This design was run with a modified .lib file in place of the original IHP SG13G2 PDK's. Gate delays, capacitances and power were changed (see the excerpt below), so these are not the results of the original IHP SG13G2. The PDK's .lef, .gds and wire RC files are unchanged.

===== src/rtl/alu_pkg.sv =====
// Shared types for the pipelined ALU: opcode map, control FSM states and
// the status flag payload.
package alu_pkg;

    localparam int unsigned ALU_SEL_W = 3;

    // Opcode map; values 000..100 match the legacy combinational ALU.
    typedef enum logic [ALU_SEL_W-1:0] {
        OP_ADD  = 3'b000,
        OP_SUB  = 3'b001,
        OP_AND  = 3'b010,
        OP_OR   = 3'b011,
        OP_NOT  = 3'b100,
        OP_XOR  = 3'b101,
        OP_MUL  = 3'b110,
        OP_RSVD = 3'b111
    } alu_op_e;

    typedef enum logic {
        ST_IDLE = 1'b0,
        ST_MUL  = 1'b1
    } alu_state_e;

    typedef struct packed {
        logic carry;
        logic zero;
        logic overflow;
    } alu_flags_t;

endpackage


===== src/rtl/alu_mul_seq.sv =====
// Iterative shift-add multiplier: one multiplier bit per clock, WIDTH steps
// after start. done pulses for one cycle together with the final product.
module alu_mul_seq
    import alu_pkg::*;
#(
    parameter int unsigned WIDTH = 8
) (
    input  logic                 clk,
    input  logic                 rst,
    input  logic                 start,
    input  logic [WIDTH-1:0]     a,
    input  logic [WIDTH-1:0]     b,
    output logic                 done,
    output logic [2*WIDTH-1:0]   product
);

    localparam int unsigned PROD_W = 2 * WIDTH;
    localparam int unsigned CNT_W  = $clog2(WIDTH);

    logic [PROD_W-1:0] mcand;
    logic [PROD_W-1:0] acc;
    logic [WIDTH-1:0]  mplier;
    logic [CNT_W-1:0]  count;
    logic              busy;

    // Load operands on start, then accumulate shifted multiplicand per bit.
    always_ff @(posedge clk) begin
        if (rst) begin
            mcand  <= '0;
            acc    <= '0;
            mplier <= '0;
            count  <= '0;
            busy   <= 1'b0;
            done   <= 1'b0;
        end else if (start) begin
            mcand  <= PROD_W'(a);
            acc    <= '0;
            mplier <= b;
            count  <= '0;
            busy   <= 1'b1;
            done   <= 1'b0;
        end else if (busy) begin
            if (mplier[0]) begin
                acc <= acc + mcand;
            end
            mcand  <= mcand << 1;
            mplier <= mplier >> 1;
            count  <= count + CNT_W'(1);
            if (count == CNT_W'(WIDTH - 1)) begin
                busy <= 1'b0;
                done <= 1'b1;
            end
        end else begin
            done <= 1'b0;
        end
    end

    assign product = acc;

endmodule


===== src/rtl/alu_pipe.sv =====
// Registered ALU with valid/ready handshakes on both sides.
// Optional feature macro: ALU_MUL_EN enables the sequential multiply (opcode
// 110); without it opcode 110 behaves as reserved and completes in one cycle.
module alu_pipe
    import alu_pkg::*;
#(
    parameter int unsigned WIDTH = 8,
    parameter int unsigned SEL_W = ALU_SEL_W
) (
    input  logic             clk,
    input  logic             rst,
    input  logic             in_valid,
    output logic             in_ready,
    input  logic [WIDTH-1:0] a,
    input  logic [WIDTH-1:0] b,
    input  logic [SEL_W-1:0] sel,
    output logic             out_valid,
    input  logic             out_ready,
    output logic [WIDTH-1:0] result,
    output logic             carry,
    output logic             zero,
    output logic             overflow
);

    alu_op_e          op;
    logic             accept;
    logic [WIDTH:0]   add_sum;
    logic [WIDTH:0]   sub_diff;
    logic [WIDTH-1:0] alu_res;
    logic             alu_carry;
    logic             alu_ovf;
    logic             load;
    logic [WIDTH-1:0] load_res;
    alu_flags_t       load_flags;
    alu_flags_t       flags;
    logic             valid_next;
    logic             slot_free;

    assign op        = alu_op_e'(sel);
    assign slot_free = !out_valid || out_ready;
    assign accept    = in_valid && in_ready;
    assign add_sum   = {1'b0, a} + {1'b0, b};
    assign sub_diff  = {1'b0, a} - {1'b0, b};

    // Single-cycle datapath; opcode 110 falls to the reserved result here.
    always_comb begin
        alu_res   = '0;
        alu_carry = 1'b0;
        alu_ovf   = 1'b0;
        case (op)
            OP_ADD: begin
                alu_res   = add_sum[WIDTH-1:0];
                alu_carry = add_sum[WIDTH];
                alu_ovf   = (a[WIDTH-1] == b[WIDTH-1]) && (add_sum[WIDTH-1] != a[WIDTH-1]);
            end
            OP_SUB: begin
                alu_res   = sub_diff[WIDTH-1:0];
                alu_carry = sub_diff[WIDTH];
                alu_ovf   = (a[WIDTH-1] != b[WIDTH-1]) && (sub_diff[WIDTH-1] != a[WIDTH-1]);
            end
            OP_AND:  alu_res = a & b;
            OP_OR:   alu_res = a | b;
            OP_NOT:  alu_res = ~a;
            OP_XOR:  alu_res = a ^ b;
            default: alu_res = '0;
        endcase
    end

`ifdef ALU_MUL_EN
    localparam int unsigned PROD_W = 2 * WIDTH;

    alu_state_e        state;
    alu_state_e        state_next;
    logic              mul_start;
    logic              mul_done;
    logic [PROD_W-1:0] mul_prod;

    alu_mul_seq #(
        .WIDTH (WIDTH)
    ) u_mul (
        .clk     (clk),
        .rst     (rst),
        .start   (mul_start),
        .a       (a),
        .b       (b),
        .done    (mul_done),
        .product (mul_prod)
    );

    assign in_ready = !rst && (state == ST_IDLE) && slot_free;

    // Control FSM state register.
    always_ff @(posedge clk) begin
        if (rst) begin
            state <= ST_IDLE;
        end else begin
            state <= state_next;
        end
    end

    // Next state, multiplier start and output-register load selection.
    always_comb begin
        state_next          = state;
        mul_start           = 1'b0;
        load                = 1'b0;
        load_res            = alu_res;
        load_flags.carry    = alu_carry;
        load_flags.overflow = alu_ovf;
        load_flags.zero     = 1'b0;
        case (state)
            ST_IDLE: begin
                if (accept) begin
                    if (op == OP_MUL) begin
                        mul_start  = 1'b1;
                        state_next = ST_MUL;
                    end else begin
                        load = 1'b1;
                    end
                end
            end
            ST_MUL: begin
                if (mul_done) begin
                    load                = 1'b1;
                    load_res            = mul_prod[WIDTH-1:0];
                    load_flags.carry    = |mul_prod[PROD_W-1:WIDTH];
                    load_flags.overflow = 1'b0;
                    state_next          = ST_IDLE;
                end
            end
            default: state_next = ST_IDLE;
        endcase
        load_flags.zero = (load_res == '0);
        valid_next = load ? 1'b1 : (out_valid && !out_ready);
    end
`else
    assign in_ready = !rst && slot_free;

    // Every accepted operation completes in one cycle.
    always_comb begin
        load                = accept;
        load_res            = alu_res;
        load_flags.carry    = alu_carry;
        load_flags.overflow = alu_ovf;
        load_flags.zero     = (alu_res == '0);
        valid_next          = load ? 1'b1 : (out_valid && !out_ready);
    end
`endif

    // Output slot: result and flags hold until a new result is loaded.
    always_ff @(posedge clk) begin
        if (rst) begin
            out_valid <= 1'b0;
            result    <= '0;
            flags     <= '0;
        end else begin
            out_valid <= valid_next;
            if (load) begin
                result <= load_res;
                flags  <= load_flags;
            end
        end
    end

    assign carry    = flags.carry;
    assign zero     = flags.zero;
    assign overflow = flags.overflow;

endmodule


===== config.mk =====
export PLATFORM = ihp-sg13g2
export DESIGN_NAME = alu_pipe
export DESIGN_NICKNAME = d
export VERILOG_FILES = /design/src/rtl/alu_pkg.sv /design/src/rtl/alu_mul_seq.sv /design/src/rtl/alu_pipe.sv
export SDC_FILE = /design/constraint.sdc
export NUM_CORES = 1
export LEC_CHECK = 0
export ABC_CLOCK_PERIOD_IN_PS = 2300
export BUFFER_PORTS_ARGS = -buffer_cell sg13g2_buf_2
export CAP_MARGIN = 20
export CORE_UTILIZATION = 60
export CTS_CLUSTER_SIZE = 8
export DETAILED_ROUTE_END_ITERATION = 8
export LIB_FILES = /design/modified/sg13g2_stdcell_typ_1p20V_25C.lib
export PLACE_DENSITY = 0.83
export SLEW_MARGIN = 20
export SYNTH_ARGS = -nofsm -noshare
export SYNTH_HDL_FRONTEND = slang
export SYNTH_SLANG_ARGS = --single-unit

===== constraint.sdc =====
create_clock -name clk -period 2.3 [get_ports clk]
set_clock_uncertainty 0.2 [all_clocks]
set_input_delay 0.46 -clock clk [delete_from_list [all_inputs] [get_ports clk]]
set_output_delay 0.46 -clock clk [all_outputs]
set_load 0.01 [all_outputs]

===== ihp-sg13g2_excerpts/config.mk =====
# Some lines of ihp-sg13g2/config.mk
# The design's config.mk overrides what is set with ?=.
export DONT_USE_CELLS += \
sg13g2_lgcp_1 \
sg13g2_sighold \
sg13g2_slgcp_1 \
sg13g2_dfrbp_2
export IO_PLACER_V ?= Metal2
export IO_PLACER_H ?= Metal3
export CORE_MARGIN ?= 17.5
export PLACE_DENSITY ?= 0.65
export MIN_ROUTING_LAYER    ?= Metal2
export MAX_ROUTING_LAYER    ?= Metal5

===== ihp-sg13g2_excerpts/tech.lef =====
# Some lines of ihp-sg13g2/lef/sg13g2_tech.lef
LAYER Metal2
  TYPE ROUTING ;
  DIRECTION VERTICAL ;
  PITCH 0.48 ;
  WIDTH 0.20 ;
END Metal2
LAYER Metal3
  TYPE ROUTING ;
  DIRECTION HORIZONTAL ;
  PITCH 0.42 ;
  WIDTH 0.20 ;
END Metal3
LAYER Metal4
  TYPE ROUTING ;
  DIRECTION VERTICAL ;
  PITCH 0.48 ;
  WIDTH 0.20 ;
END Metal4
LAYER Metal5
  TYPE ROUTING ;
  DIRECTION HORIZONTAL ;
  PITCH 0.42 ;
  WIDTH 0.20 ;
END Metal5
# Some lines of ihp-sg13g2/lef/sg13g2_stdcell.lef
SITE CoreSite
  CLASS CORE ;
  SIZE 0.48 BY 3.78 ;
END CoreSite

===== ihp-sg13g2_excerpts/setRC.tcl =====
# Some lines of ihp-sg13g2/setRC.tcl
# Resistance in kohm and capacitance in pF, per um of wire. Final timing uses extracted values instead.
set_layer_rc -layer Metal2 -resistance 2.53519E-03 -capacitance 1.69121E-04
set_layer_rc -layer Metal3 -resistance 1.54329E-03 -capacitance 1.82832E-04
set_layer_rc -layer Metal4 -resistance 6.31424E-04 -capacitance 1.66454E-04
set_layer_rc -layer Metal5 -resistance 6.84051E-04 -capacitance 8.57431E-05
set_wire_rc -signal -resistance 2.07259E-03 -capacitance 1.73072E-04
set_wire_rc -clock -resistance 2.48603E-03 -capacitance 1.44812E-04

===== ihp-sg13g2_excerpts/modified/cells.lib =====
/* modified .lib (not the original values) */
/* An excerpt, not the whole library; the values are the modified ones that the flow read. Cells:
   for some kinds of gate, the type with the most total area after synthesis of the first run. It
   also covers part of the worst setup path after synthesis of the first run. Delay tables are given
   for some arcs of that path, cut to the rows and columns near its slews and loads. Of an arc's
   conditions, only those that set its delay on the path are kept. Further tables are examples, with
   their first few index points only. Other cells, attributes and tables are omitted. */
/* /design/modified/sg13g2_stdcell_typ_1p20V_25C.lib (modified) */
library (sg13g2_stdcell_typ_1p20V_25C) {
  delay_model : table_lookup;
  capacitive_load_unit (1,pf);
  leakage_power_unit : "1pW";
  time_unit : "1ns";
  voltage_unit : "1V";
  input_threshold_pct_fall : 50;
  input_threshold_pct_rise : 50;
  nom_voltage : 1.2;
  output_threshold_pct_fall : 50;
  output_threshold_pct_rise : 50;
  slew_lower_threshold_pct_fall : 20;
  slew_lower_threshold_pct_rise : 20;
  slew_upper_threshold_pct_fall : 80;
  slew_upper_threshold_pct_rise : 80;
  power_lut_template (POWER_7x7ds1) {
    variable_1 : input_transition_time;
    variable_2 : total_output_net_capacitance;
  }
  lu_table_template (TIMING_DELAY_7x7ds1) {
    variable_1 : input_net_transition;
    variable_2 : total_output_net_capacitance;
  }
  power_lut_template (passive_POWER_7x1ds1) {
    variable_1 : input_transition_time;
  }
  cell (sg13g2_a21o_1) {
    area : 12.7008;
    pin (X) {
      direction : "output";
      function : "((A1*A2)+B1)";
      max_capacitance : 0.3;
      timing () {
        related_pin : "A2";
        timing_sense : positive_unate;
        timing_type : combinational;
        when : "!B1";
        cell_fall (TIMING_DELAY_7x7ds1) {
          index_1 ("0.0186, 0.0966");
          index_2 ("0.001, 0.0234");
          values ( \
            "0.0502765, 0.0825165", \
            "0.065902, 0.098471" \
          );
        }
      }
    }
    pin (A1) {
      direction : "input";
      capacitance : 0.00260888;
    }
    pin (A2) {
      direction : "input";
      capacitance : 0.00269505;
    }
    pin (B1) {
      direction : "input";
      capacitance : 0.00252636;
    }
  }
  cell (sg13g2_a21oi_1) {
    area : 9.072;
    cell_leakage_power : 58.3833;
    pin (Y) {
      direction : "output";
      function : "!((A1*A2)+B1)";
      max_capacitance : 0.3;
    }
    pin (A1) {
      direction : "input";
      capacitance : 0.00289336;
    }
    pin (A2) {
      direction : "input";
      capacitance : 0.00292751;
    }
    pin (B1) {
      direction : "input";
      capacitance : 0.00276316;
    }
  }
  cell (sg13g2_and4_1) {
    area : 14.5152;
    cell_leakage_power : 101.779;
    pin (X) {
      direction : "output";
      function : "(A*B*C*D)";
      max_capacitance : 0.3;
      timing () {
        related_pin : "D";
        timing_sense : positive_unate;
        timing_type : combinational;
        cell_rise (TIMING_DELAY_7x7ds1) {
          index_1 ("0.0186, 0.0966");
          index_2 ("0.001, 0.0234, 0.039");
          values ( \
            "0.125702, 0.200263, 0.241238", \
            "0.150857, 0.225763, 0.266623" \
          );
        }
      }
    }
    pin (A) {
      direction : "input";
      capacitance : 0.00303331;
    }
    pin (B) {
      direction : "input";
      capacitance : 0.00319461;
    }
    pin (C) {
      direction : "input";
      capacitance : 0.00318872;
    }
    pin (D) {
      direction : "input";
      capacitance : 0.00319891;
    }
  }
  cell (sg13g2_buf_1) {
    area : 7.2576;
    cell_leakage_power : 52.9522;
    pin (X) {
      direction : "output";
      function : "A";
      max_capacitance : 0.3;
    }
    pin (A) {
      direction : "input";
      capacitance : 0.00235393;
    }
  }
  cell (sg13g2_buf_8) {
    area : 23.5872;
    pin (X) {
      direction : "output";
      function : "A";
      max_capacitance : 2.4;
      timing () {
        related_pin : "A";
        timing_sense : positive_unate;
        timing_type : combinational;
        cell_rise (TIMING_DELAY_7x7ds1) {
          index_1 ("0.0186, 0.0966");
          index_2 ("0.001, 0.1872, 0.312");
          values ( \
            "0.0307287, 0.0707911, 0.0949179", \
            "0.0515232, 0.0922323, 0.116277" \
          );
        }
      }
    }
    pin (A) {
      direction : "input";
      capacitance : 0.00890841;
    }
  }
  cell (sg13g2_dfrbpq_1) {
    area : 48.9888;
    cell_leakage_power : 204.206;
    pin (Q) {
      direction : "output";
      function : "IQ";
      max_capacitance : 0.3;
      timing () {
        related_pin : "CLK";
        timing_sense : non_unate;
        timing_type : rising_edge;
        cell_rise (TIMING_DELAY_7x7ds1) {
          index_1 ("0.0186, 0.0966, 0.174");
          index_2 ("0.001, 0.0234");
          values ( \
            "0.128176, 0.181676", \
            "0.158984, 0.212956", \
            "0.180033, 0.233905" \
          );
        }
      }
    }
    pin (CLK) {
      direction : "input";
      capacitance : 0.00268659;
      internal_power () {
        rise_power (passive_POWER_7x1ds1) {
          index_1 ("0.0186, 0.0966, 0.174");
          values ( \
            "0.00894791, 0.00863501, 0.00865639" \
          );
        }
      }
    }
    pin (D) {
      direction : "input";
      capacitance : 0.00137703;
    }
    pin (RESET_B) {
      direction : "input";
      capacitance : 0.00493406;
    }
    ff (IQ,IQN) {
      clear : "RESET_B'";
      clocked_on : "CLK";
      next_state : "D";
    }
  }
  cell (sg13g2_inv_1) {
    area : 5.4432;
    cell_leakage_power : 28.9815;
    pin (Y) {
      direction : "output";
      function : "!(A)";
      max_capacitance : 0.3;
      timing () {
        related_pin : "A";
        timing_sense : negative_unate;
        timing_type : combinational;
        cell_rise (TIMING_DELAY_7x7ds1) {
          index_1 ("0.0186, 0.0966, 0.174");
          index_2 ("0.001, 0.0234, 0.039");
          values ( \
            "0.0176856, 0.0730113, 0.110198", \
            "0.0342567, 0.109546, 0.148214", \
            "0.042535, 0.138486, 0.181664" \
          );
        }
      }
    }
    pin (A) {
      direction : "input";
      capacitance : 0.0026954;
    }
  }
  cell (sg13g2_mux2_1) {
    area : 18.144;
    cell_leakage_power : 145.34;
    pin (X) {
      direction : "output";
      function : "(!S*A0)+(S*A1)";
      max_capacitance : 0.3;
      timing () {
        related_pin : "S";
        timing_sense : negative_unate;
        timing_type : combinational;
        when : "(A0 * !A1)";
        cell_fall (TIMING_DELAY_7x7ds1) {
          index_1 ("0.0186, 0.0966, 0.174");
          index_2 ("0.001, 0.0234");
          values ( \
            "0.0928667, 0.137138", \
            "0.115235, 0.159458", \
            "0.129488, 0.173633" \
          );
        }
      }
    }
    pin (A0) {
      direction : "input";
      capacitance : 0.00300299;
    }
    pin (A1) {
      direction : "input";
      capacitance : 0.00311538;
    }
    pin (S) {
      direction : "input";
      capacitance : 0.00545433;
    }
  }
  cell (sg13g2_nand2_1) {
    area : 7.2576;
    cell_leakage_power : 35.7481;
    pin (Y) {
      direction : "output";
      function : "!(A*B)";
      max_capacitance : 0.3;
    }
    pin (A) {
      direction : "input";
      capacitance : 0.00378057;
    }
    pin (B) {
      direction : "input";
      capacitance : 0.00390134;
    }
  }
  cell (sg13g2_nand3_1) {
    area : 9.072;
    pin (Y) {
      direction : "output";
      function : "!(A*B*C)";
      max_capacitance : 0.3;
      timing () {
        related_pin : "B";
        timing_sense : negative_unate;
        timing_type : combinational;
        cell_fall (TIMING_DELAY_7x7ds1) {
          index_1 ("0.0186, 0.0966, 0.174");
          index_2 ("0.001, 0.0234");
          values ( \
            "0.0410524, 0.145255", \
            "0.0610617, 0.17176", \
            "0.0742564, 0.19605" \
          );
        }
      }
    }
    pin (A) {
      direction : "input";
      capacitance : 0.0037725;
    }
    pin (B) {
      direction : "input";
      capacitance : 0.00394243;
    }
    pin (C) {
      direction : "input";
      capacitance : 0.00390271;
    }
  }
  cell (sg13g2_nor2_1) {
    area : 7.2576;
    cell_leakage_power : 45.6079;
    pin (Y) {
      direction : "output";
      function : "!(A+B)";
      max_capacitance : 0.3;
      internal_power () {
        related_pin : "B";
        rise_power (POWER_7x7ds1) {
          index_1 ("0.0186, 0.0966, 0.174");
          index_2 ("0.001, 0.0234");
          values ( \
            "0.00203968, 0.00242118", \
            "0.00196351, 0.00218989", \
            "0.00210421, 0.0021697" \
          );
        }
      }
    }
    pin (A) {
      direction : "input";
      capacitance : 0.00370963;
    }
    pin (B) {
      direction : "input";
      capacitance : 0.00356125;
    }
  }
  cell (sg13g2_nor3_2) {
    area : 16.3296;
    pin (Y) {
      direction : "output";
      function : "!(A+B+C)";
      max_capacitance : 0.6;
      timing () {
        related_pin : "A";
        timing_sense : negative_unate;
        timing_type : combinational;
        cell_rise (TIMING_DELAY_7x7ds1) {
          index_1 ("0.0186, 0.0966");
          index_2 ("0.001, 0.0468");
          values ( \
            "0.0432886, 0.170198", \
            "0.058832, 0.18716" \
          );
        }
      }
    }
    pin (A) {
      direction : "input";
      capacitance : 0.00702682;
    }
    pin (B) {
      direction : "input";
      capacitance : 0.0070172;
    }
    pin (C) {
      direction : "input";
      capacitance : 0.00679766;
    }
  }
  cell (sg13g2_o21ai_1) {
    area : 9.072;
    cell_leakage_power : 72.1848;
    pin (Y) {
      direction : "output";
      function : "!((A1+A2)*B1)";
      max_capacitance : 0.3;
      timing () {
        related_pin : "A1";
        timing_sense : negative_unate;
        timing_type : combinational;
        cell_rise (TIMING_DELAY_7x7ds1) {
          index_1 ("0.0186, 0.0966");
          index_2 ("0.001, 0.0234, 0.039");
          values ( \
            "0.0334207, 0.111813, 0.165492", \
            "0.0476741, 0.128016, 0.181836" \
          );
        }
      }
      internal_power () {
        related_pin : "B1";
        rise_power (POWER_7x7ds1) {
          index_1 ("0.0186, 0.0966, 0.174");
          index_2 ("0.001, 0.0234");
          values ( \
            "0.00126008, 0.0016422", \
            "0.00114597, 0.00146658", \
            "0.00125629, 0.00135895" \
          );
        }
      }
    }
    pin (A1) {
      direction : "input";
      capacitance : 0.00380985;
    }
    pin (A2) {
      direction : "input";
      capacitance : 0.00377488;
    }
    pin (B1) {
      direction : "input";
      capacitance : 0.00362688;
    }
  }
  cell (sg13g2_or2_1) {
    area : 9.072;
    cell_leakage_power : 41.3622;
    pin (X) {
      direction : "output";
      function : "(A+B)";
      max_capacitance : 0.3;
      timing () {
        related_pin : "A";
        timing_sense : positive_unate;
        timing_type : combinational;
        cell_rise (TIMING_DELAY_7x7ds1) {
          index_1 ("0.0186, 0.0966, 0.174");
          index_2 ("0.001, 0.0234");
          values ( \
            "0.0411477, 0.0893089", \
            "0.0682772, 0.11682", \
            "0.0857728, 0.134951" \
          );
        }
      }
    }
    pin (A) {
      direction : "input";
      capacitance : 0.00239469;
    }
    pin (B) {
      direction : "input";
      capacitance : 0.00222821;
    }
  }
  cell (sg13g2_tiehi) {
    area : 7.2576;
    cell_leakage_power : 23.8071;
    pin (L_HI) {
      direction : "output";
      function : "1";
    }
  }
  cell (sg13g2_xnor2_1) {
    area : 14.5152;
    cell_leakage_power : 103.227;
    pin (Y) {
      direction : "output";
      function : "!(A^B)";
      max_capacitance : 0.3;
      timing () {
        related_pin : "A";
        timing_sense : non_unate;
        timing_type : combinational;
        cell_rise (TIMING_DELAY_7x7ds1) {
          index_1 ("0.0186, 0.0966, 0.174");
          index_2 ("0.001, 0.0234");
          values ( \
            "0.0359014, 0.123034", \
            "0.0540789, 0.144265", \
            "0.0653712, 0.162602" \
          );
        }
      }
    }
    pin (A) {
      direction : "input";
      capacitance : 0.00539692;
    }
    pin (B) {
      direction : "input";
      capacitance : 0.00488478;
    }
  }
}

The following results are with the modified .lib, not the original.
==> Use of the excerpt's cells after synthesis of the first run <==
{ "synth_cell_usage": {"columns": ["cell", "count", "total_area_um2"], "rows": [
  ["dfrbpq_1", 12, 587.9],
  ["o21ai_1", 46, 417.3],
  ["nor2_1", 38, 275.8],
  ["nand2_1", 33, 239.5],
  ["a21oi_1", 23, 208.7],
  ["a21o_1", 9, 114.3],
  ["inv_1", 20, 108.9],
  ["buf_1", 14, 101.6],
  ["buf_8", 4, 94.3],
  ["mux2_1", 5, 90.7],
  ["nand3_1", 10, 90.7],
  ["xnor2_1", 4, 58.1],
  ["and4_1", 3, 43.5],
  ["or2_1", 4, 36.3],
  ["nor3_2", 1, 16.3],
  ["tiehi", 1, 7.3],
  ["types not in the excerpt (17)", 76, 890.4],
  ["all cells", 303, 3381.6]
]} }

==> Worst setup path after synthesis of the first run, arc by arc <==
OpenSTA, ideal clock, no wires.
{ "synth_launch": {"kind": "input port to flip-flop", "port_arrival_ns": 0.4600} }
{ "synth_path_arcs": {"columns": ["cell", "arc", "edge_in_out", "in_slew_ns", "load_pF", "arc_delay_ns"], "rows": [
  ["buf_8", "A to X", "rise to rise", 0.0000, 0.0348, 0.0330],
  ["nand3_1", "B to Y", "rise to fall", 0.0164, 0.0026, 0.0482],
  ["a21o_1", "A2 to X", "fall to fall", 0.0359, 0.0064, 0.0615],
  ["a221oi_1", "B2 to Y", "fall to rise", 0.0187, 0.0149, 0.1155],
  ["nor4_1", "C to Y", "rise to fall", 0.1262, 0.0071, 0.0536],
  ["nor3_2", "A to Y", "fall to rise", 0.0349, 0.0204, 0.1005],
  ["mux2_1", "S to X", "rise to fall", 0.1008, 0.0069, 0.1276],
  ["nor4_2", "C to Y", "fall to rise", 0.0308, 0.0072, 0.0823],
  ["and4_1", "D to X", "rise to rise", 0.0766, 0.0027, 0.1502],
  ["a21o_1", "A2 to X", "rise to rise", 0.0346, 0.0014, 0.0463]
]} }
{ "synth_path_end": {"t_arrival_ns": 1.2789, "required_time_ns": 2.0074, "path_slack_ns": 0.7285} }

The following results are with the modified .lib, not the original.
==> flow_summary_export.csv, run 1 <==
group,metric,value,unit
routing,wl_per_cell,20.1,um
sta,timing.slew.headroom,0.929,
hold_path,min-delay-start,"result[6]",
worst_setup_path,startpoint,"a[1]",
die,die_x,110,um
clock_network,insertion_delay,90,ps
die,fp.dieH,110,um
clock_network,cts_sinks,12,
clock_network,cts_setup_buffers,0,
clock_network,cts_buffers,3,
worst_setup_path,cp-start-kind,"primary input",
placed_design,dpl.hpwl,5980,um
synth,ys_ff_latch,12,
routing,vias,2210,
global_routing,grtUsageTotal,0.0802,
clock_network,clk_pin_slew,20,ps
routing,drt-pass1-iter-count,4,
clock_network,ctsResizeCount,0,
global_routing,grt_overflow,0,
die,rows,19,
sta,post-route-period-util,0.743,
routing,drt-initial-drc-count,185,
finish,layout_common_cells,"o21ai_1, nor2_1, buf_2, nand2_1",
sta,drv_fanout,0,
finish,instances_no_fill,354,
placed_design,post-place-cells,351,
sta,hold_slack,22.2,ps
global_routing,antenna_found_initial,0,
sta,rsz0062_at_grt,"no",
global_routing,grt_pass1_vias,2031,
clock_network,htree_levels,1,
pwr,ir_worst_vdd,1.94,mV
synth,avgSynthCellArea,11.2,sq um
worst_setup_path,cp.required,2100,ps
die,ioPinCount,36,
synth,synth_area,0.00338,sq mm
finish,n_antenna_cell,0,
worst_setup_path,path_class,"in2reg",
worst_setup_path,cp.arrival,1510,ps
clock_network,clockBufferDepth,2,
clock_network,cts_tree,"done",
hold_path,holdCritPathClass,"reg2reg",
sta,worst_pin_slew,178,ps
worst_setup_path,path_max_fanout,8,
worst_setup_path,r2r_start,"out_valid",
finish,fillers,303,
worst_setup_path,cp-end-kind,"flip-flop",
finish,syn2layout_area_growth,10.1,%
sta,hold_viol,0,
routing,routed_wl,7120,um
sta,drv_slew,0,
die,die_area,0.0121,sq mm
run,maxCapViolCount,0,
pwr,p_leak,51.2,nW
routing,viasPerCell,6.24,
global_routing,grt_pass1_wl,11600,um
finish,nets,379,
synth,syn_inst,303,
synth,yosys_warnings,1,
pwr,power_density,146,mW/mm^2
die,start_util,0.633,
synth,ys_seq_area_frac,0.174,
sta,fmax,585,MHz
placed_design,gp_congestion,0.491,
die,n_tap_cell,0,
global_routing,grt_max_degree,9,
finish,layout.cells.most_common,"o21ai_1",
die,core_region_area,0.00534,sq mm
synth,synth_cell_types,33,
sta,fin_setup_tns,0,ps
clock_network,cts_root_buf,"buf_4",
placed_design,io_buffers,35,
sta,setup_viol_count_final,0,
sta,period_minus_slack,1710,ps
finish,drive_gt1_frac,0.121,
run_status,status,"complete, no violations",
routing,drc,0,
routing,ant_nets,0,
clock_network,ctsHoldBuffers,0,
[registers in the layout, indices dropped and copies added (netlist names)]
register / cells
carry: 1
zero: 1
out_valid: 1
result: 8
overflow: 1
[stage by stage]
stage | utilization | power (mW) | setup slack [ps] | cell area [sq um]
2_1_floorplan | - | 0.414 | 729 | 3460
3_3_place_gp | 0.689 | 0.463 | 570 | 3680
3_5_place_dp | 0.689 | 0.468 | 506 | 3680
4_1_cts | 0.697 | 0.543 | 598 | 3720
5_1_grt | 0.697 | 0.580 | 523 | 3720
6_report | 0.697 | 0.544 | 590 | 3720
[synth_stat cells]
cell type / instances / area share
xnor2_1: 4 / 0.017
nor2b_1: 9 / 0.024
buf_2: 1 / 0.0027
nand2b_1: 9 / 0.024
xor2_1: 3 / 0.013
nor3_1: 7 / 0.019
a21o_1: 9 / 0.034
nand4_1: 3 / 0.0097
nand3_1: 10 / 0.027
dfrbpq_1: 12 / 0.17
mux2_1: 5 / 0.027
a22oi_1: 12 / 0.038
and4_1: 3 / 0.013
o21ai_1: 46 / 0.12
a21oi_1: 23 / 0.062
or2_2: 1 / 0.0032
nand2b_2: 1 / 0.0043
tiehi: 1 / 0.0021
buf_8: 4 / 0.028
inv_1: 20 / 0.032
a221oi_1: 11 / 0.047
nor4_1: 4 / 0.013
nand3b_1: 7 / 0.026
nor2b_2: 1 / 0.0038
and2_1: 4 / 0.011
nor2_1: 38 / 0.082
nor4_2: 1 / 0.0064
nand2_1: 33 / 0.071
buf_4: 1 / 0.0043
or2_1: 4 / 0.011
buf_1: 14 / 0.030
buf_16: 1 / 0.013
nor3_2: 1 / 0.0048
[worst max-delay path, stage by stage]
cell	delay (ps)
buf_2	40
buf_1	90
inv_1	90
a21o_1	70
a221oi_1	140
nor4_1	70
nor3_2	120
mux2_1	130
nor4_2	90
and4_1	160
a21o_1	50
[area by class of cell]
type                    count  area, sq um  share of cell area
inverters                  20          109              0.0292
flip-flops and latches     12          588               0.158
tie cells                  12         87.1              0.0234
repair buffers             58          484               0.130
multi-input cells         249         2410               0.648
clock buffers               3         43.5              0.0117
[per-layer routing]
layer,vias to the layer above,GRT usage,wire [um]
Metal5,-,0,11
Metal4,2,0,282
Metal3,59,0.114,3040
Metal2,983,0.221,3790
Metal1,1166,-,-
[cell families (layout without fill, tap and decap cells)]
| kind of cell | count (synthesis) | in the layout | synth area share |
|---|---|---|---|
| compound gates | 101 | 101 | 0.305 |
| xor+xnor | 7 | 7 | 0.0300 |
| buf+inv | 41 | 81 | 0.111 |
| flops | 12 | 12 | 0.174 |
| mux | 5 | 5 | 0.0268 |
| other cells | 1 | 12 | 0.00215 |
| simple gates | 136 | 136 | 0.352 |
[power by group]
part           total [mW]  internal [mW]  switching, mW
registers           0.249          0.244        0.00486
clock network      0.0739         0.0336         0.0402
logic               0.221         0.0794          0.142
total               0.544          0.357          0.187
[worst paths after layout]
kind	endpoint	slack, ps	cells after the start
worst max-delay path	zero	590	11
worst min-delay path	result[6]	20	2
worst max register to register	zero	1320	7
worst min register to register	result[6]	20	2
(Power assumes the default switching activity.)
==> run 2, diff against run 1 <==
ABC_CLOCK_PERIOD_IN_PS = 1600   (was 2300)
CORE_UTILIZATION = 59   (was 60)
PLACE_DENSITY = 0.82   (was 0.83)
clock period = 1.6 ns   (was 2.3 ns; I/O delays follow)
The following results are with the modified .lib, not the original.
==> flow_summary_export.csv, run 2 (same netlist as run 1, synthesis figures left out) <==
group,metric,value,unit
run_status,status,"complete, no violations",
clock_network,htree_levels,1,
placed_design,gp_congestion,0.480,
run,maxCapViolCount,0,
clock_network,clk_pin_slew,20,ps
finish,layout_common_cells,"o21ai_1, nor2_1, buf_2, nand2_1, buf_1",
sta,period_minus_slack,1480,ps
routing,drc,0,
sta,timing.slew.headroom,0.927,
sta,hold_slack,21.2,ps
clock_network,ctsResizeCount,0,
die,ioPinCount,36,
pwr,ir_worst_vdd,0.939,mV
routing,drt-initial-drc-count,128,
die,fp.dieH,111,um
sta,hold_viol,0,
finish,top_register,"result",
finish,syn2layout_area_growth,11.2,%
worst_setup_path,cp.required,1400,ps
finish,post-route-util,0.695,
sta,rsz0062_at_grt,"no",
worst_setup_path,r2r_setup_slack,530,ps
clock_network,cts_root_buf,"buf_4",
sta,drv_slew,0,
clock_network,insertion_delay,90,ps
finish,drive_gt1_frac,0.120,
finish,n_antenna_cell,0,
die,start_util,0.625,
clock_network,ctsHoldBuffers,0,
pwr,power_density,210,mW/mm^2
finish,layout.cells.most_common,"o21ai_1",
routing,vias,2274,
global_routing,antenna_found_initial,0,
die,core_region_area,0.00541,sq mm
clock_network,cts_setup_buffers,0,
sta,worst_pin_slew,183,ps
worst_setup_path,cp-start-kind,"primary input",
sta,setup_viol_count_final,0,
global_routing,grt_pass1_vias,2169,
finish,nets,384,
die,n_tap_cell,0,
routing,viasPerCell,6.33,
global_routing,grt_max_degree,9,
sta,fin_setup_tns,0,ps
hold_path,holdCritPathClass,"reg2reg",
finish,largest_reg_flops,8,
sta,worst_slack,115,ps
die,die_x,111,um
clock_network,clockBufferDepth,2,
routing,routed_wl,7540,um
global_routing,grtUsageTotal,0.0844,
placed_design,dpl.hpwl,6260,um
clock_network,cts_buffers,3,
global_routing,grt_overflow,0,
worst_setup_path,path_max_fanout,8,
routing,ant_nets,0,
placed_design,io_buffers,35,
sta,fmax,673,MHz
clock_network,cts_sinks,12,
sta,post-route-period-util,0.928,
die,die_area,0.0123,sq mm
worst_setup_path,path_class,"in2reg",
routing,wl_per_cell,21.0,um
clock_network,cts_tree,"done",
placed_design,post-place-ws,27.2,ps
finish,fillers,290,
routing,drt-pass1-iter-count,4,
pwr,p_leak,52.9,nW
worst_setup_path,cp.arrival,1280,ps
sta,drv_fanout,0,
die,rows,19,
global_routing,grt_pass1_wl,12300,um
worst_setup_path,cp-end-kind,"flip-flop",
run 2: cell types whose count changed in the layout (fill, tap and decap cells not counted):
cell,before,now
buf_1,23,28
run 2: cell type report:
type	instances	area (sq um)	area share
multi-input combinational	249	2410	0.642
sequential	12	588	0.156
timing repair buffer	63	521	0.138
inverter	20	109	0.0289
tie	12	87.1	0.0232
clock buffer	3	43.5	0.0116
run 2: metal layers:
metal	vias to the layer above	wire length [um]	global-route usage
Metal5	-	0	0
Metal4	0	492	0.000393
Metal3	92	3420	0.132
Metal2	1006	3620	0.216
Metal1	1176	-	-
run 2: critical path: stages:
cell,delay (ps)
buf_2,50
buf_1,70
nand3_1,110
a221oi_1,180
o21ai_1,120
mux2_1,100
or2_1,40
a221oi_1,30
a221oi_1,70
and4_1,140
a21o_1,50
run 2: final timing paths:
kind / from / endpoint / depth (start not counted)
setup reg to reg: out_valid / zero / 7
hold reg to reg: result[1] / result[1] / 2
setup / recovery: b[0] / zero / 11
hold / removal: result[1] / result[1] / 2
run 2: per-stage QoR:
| stage | cells | area [sq um] | power [mW] |
|---|---|---|---|
| CTS | 359 | 3760 | 0.786 |
| detailed placement | 356 | 3720 | 0.676 |
| finish | 359 | 3760 | 0.791 |
| floorplan | 314 | 3460 | 0.596 |
| global route | 359 | 3760 | 0.842 |
| global placement | 356 | 3720 | 0.670 |
run 2: power by group:
group,switching [mW],internal [mW]
sequential,0.00740,0.350
clock,0.0620,0.0484
combinational,0.207,0.116
total,0.276,0.514
==> run 3, diff against run 2 <==
BUFFER_PORTS_ARGS = default   (was -buffer_cell sg13g2_buf_2)
CORE_UTILIZATION = 60   (was 59)
DONT_BUFFER_PORTS = 1   (was default)
HOLD_SLACK_MARGIN = 0.12   (was default)
PLACE_DENSITY = 0.76   (was 0.82)
The following results are with the modified .lib, not the original.
==> flow_summary_export.csv, run 3 (same netlist as run 1, synthesis figures left out) <==
group,metric,value,unit
die,rows,19,
die,core_region_area,0.00534,sq mm
finish,n_antenna_cell,0,
global_routing,grtUsageTotal,0.0852,
pwr,seq_power_share,0.491,
sta,worst_pin_slew,168,ps
finish,largest_reg_flops,8,
die,start_util,0.633,
sta,rsz0062_at_grt,"no",
pwr,p_leak,55.6,nW
die,die_area,0.0121,sq mm
clock_network,cts_buffers,3,
global_routing,antenna_found_initial,0,
worst_setup_path,path_max_fanout,9,
worst_setup_path,path_cells,"nand3_1 > a21o_1 > a221oi_1 > nor4_1 > nor3_2 > mux2_1 > nor4_2 > and4_1 > a21o_1",
sta,post-route-period-util,0.867,
global_routing,grt_max_degree,19,
pwr,switching_power,0.228,mW
clock_network,ctsHoldBuffers,14,
run,maxCapViolCount,0,
pwr,intPower,0.511,mW
pwr,comb_power_share,0.357,
finish,instances_no_fill,320,
worst_setup_path,slowest_stage,"and4_1",
die,ioPinCount,36,
hold_path,holdCritPathClass,"in2reg",
pwr,ir_worst_vdd,1.22,mV
worst_setup_path,path_class,"in2reg",
finish,drive_gt1_frac,0.0281,
placed_design,io_buffers,0,
sta,fin_setup_tns,0,ps
routing,drt-initial-drc-count,86,
clock_network,cts_setup_buffers,0,
worst_setup_path,cp.required,1400,ps
finish,layout.cells.most_common,"o21ai_1",
run_status,status,"complete, no violations",
routing,drt-metal2-wl,3770,um
sta,fmax,721,MHz
clock_network,cts_sinks,12,
routing,drc,0,
die,fp.dieH,110,um
sta,hold_viol,0,
global_routing,grt_overflow,0,
pwr,power_frac_clock,0.152,
routing,ant_nets,0,
clock_network,htree_levels,1,
worst_setup_path,cp.arrival,1190,ps
global_routing,grt_pass1_wl,12200,um
routing,routed_wl,7480,um
clock_network,insertion_delay,90,ps
worst_setup_path,cp-start-kind,"primary input",
routing,wl_per_cell,23.4,um
finish,layout_common_cells,"o21ai_1, nor2_1, nand2_1, a21oi_1, inv_1",
finish,post-route-util,0.663,
sta,period_minus_slack,1390,ps
routing,drt-pass1-iter-count,4,
clock_network,cts_root_buf,"buf_4",
clock_network,clk_pin_slew,20,ps
routing,vias,2164,
sta,drv_slew,0,
routing,viasPerCell,6.76,
pwr,swShare,0.309,
clock_network,ctsResizeCount,0,
finish,top_register,"result",
routing,wl_metal3,3460,um
clock_network,clockBufferDepth,2,
die,die_x,110,um
placed_design,dpl.hpwl,5510,um
finish,nets,345,
sta,hold_slack,121,ps
worst_setup_path,cp-end-kind,"flip-flop",
worst_setup_path,cpPeakStageDelay,160,ps
pwr,power_density,208,mW/mm^2
global_routing,grt_pass1_vias,1988,
finish,syn2layout_area_growth,4.77,%
die,n_tap_cell,0,
placed_design,post-place-cells,303,
sta,setup_viol_count_final,0,
worst_setup_path,cp_common_cell,"a21o_1",
placed_design,gp_congestion,0.470,
sta,drv_fanout,0,
clock_network,cts_tree,"done",
finish,fillers,302,
routing,metal4_length,255,um
sta,timing.slew.headroom,0.933,
pwr,power,0.739,mW
==> run 3: cell count changes in the layout (fill, tap and decap cells not counted), sizes merged <==
cell / previous run / this run
buf: 66 / 13
dlygate4sd3: 0 / 14
==> run 3: power groups by stage <==
stage | Clock [mW] | Sequential (mW) | Combinational, mW
global placement | 0 | 0.367 | 0.233
finish | 0.112 | 0.363 | 0.264
CTS | 0.103 | 0.363 | 0.258
floorplan | 0 | 0.363 | 0.233
global route | 0.124 | 0.365 | 0.291
detailed placement | 0 | 0.367 | 0.235
==> run 3: worst max-delay path: cells and delay by family <==
family,cells,cell delay [ps]
simple gates,5,470
compound gates,3,270
mux,1,130
==> run 3: area by class of cell <==
cell class | instances | area [sq um] | area share
clock buffers | 3 | 43.5 | 0.0123
flip-flops and latches | 12 | 588 | 0.166
multi-input cells | 249 | 2410 | 0.681
tie cells | 12 | 87.1 | 0.0246
repair buffers | 24 | 303 | 0.0855
inverters | 20 | 109 | 0.0307
==> run 3: metal layers <==
metal / share of wire / GRT usage / up-vias
Metal1: - / - / 1096
Metal2: 0.50 / 0.221 / 1013
Metal3: 0.46 / 0.131 / 55
Metal4: 0.034 / 0 / 0
Metal5: 0 / 0 / -
==> run 3: per-stage QoR <==
step | setup slack, ps | area [sq um]
floorplan | 169 | 3460
global placement | 151 | 3270
detailed placement | 124 | 3270
CTS | 212 | 3540
global route | 153 | 3540
finish | 213 | 3540
==> run 3: path summary, 6_finish.rpt <==
check,from,to,slack [ps],cells after the start
min,rst,result[1],120,2
max reg2reg,out_valid,out_valid,440,5
max,a[0],zero,210,9
min reg2reg,result[4],result[4],260,3
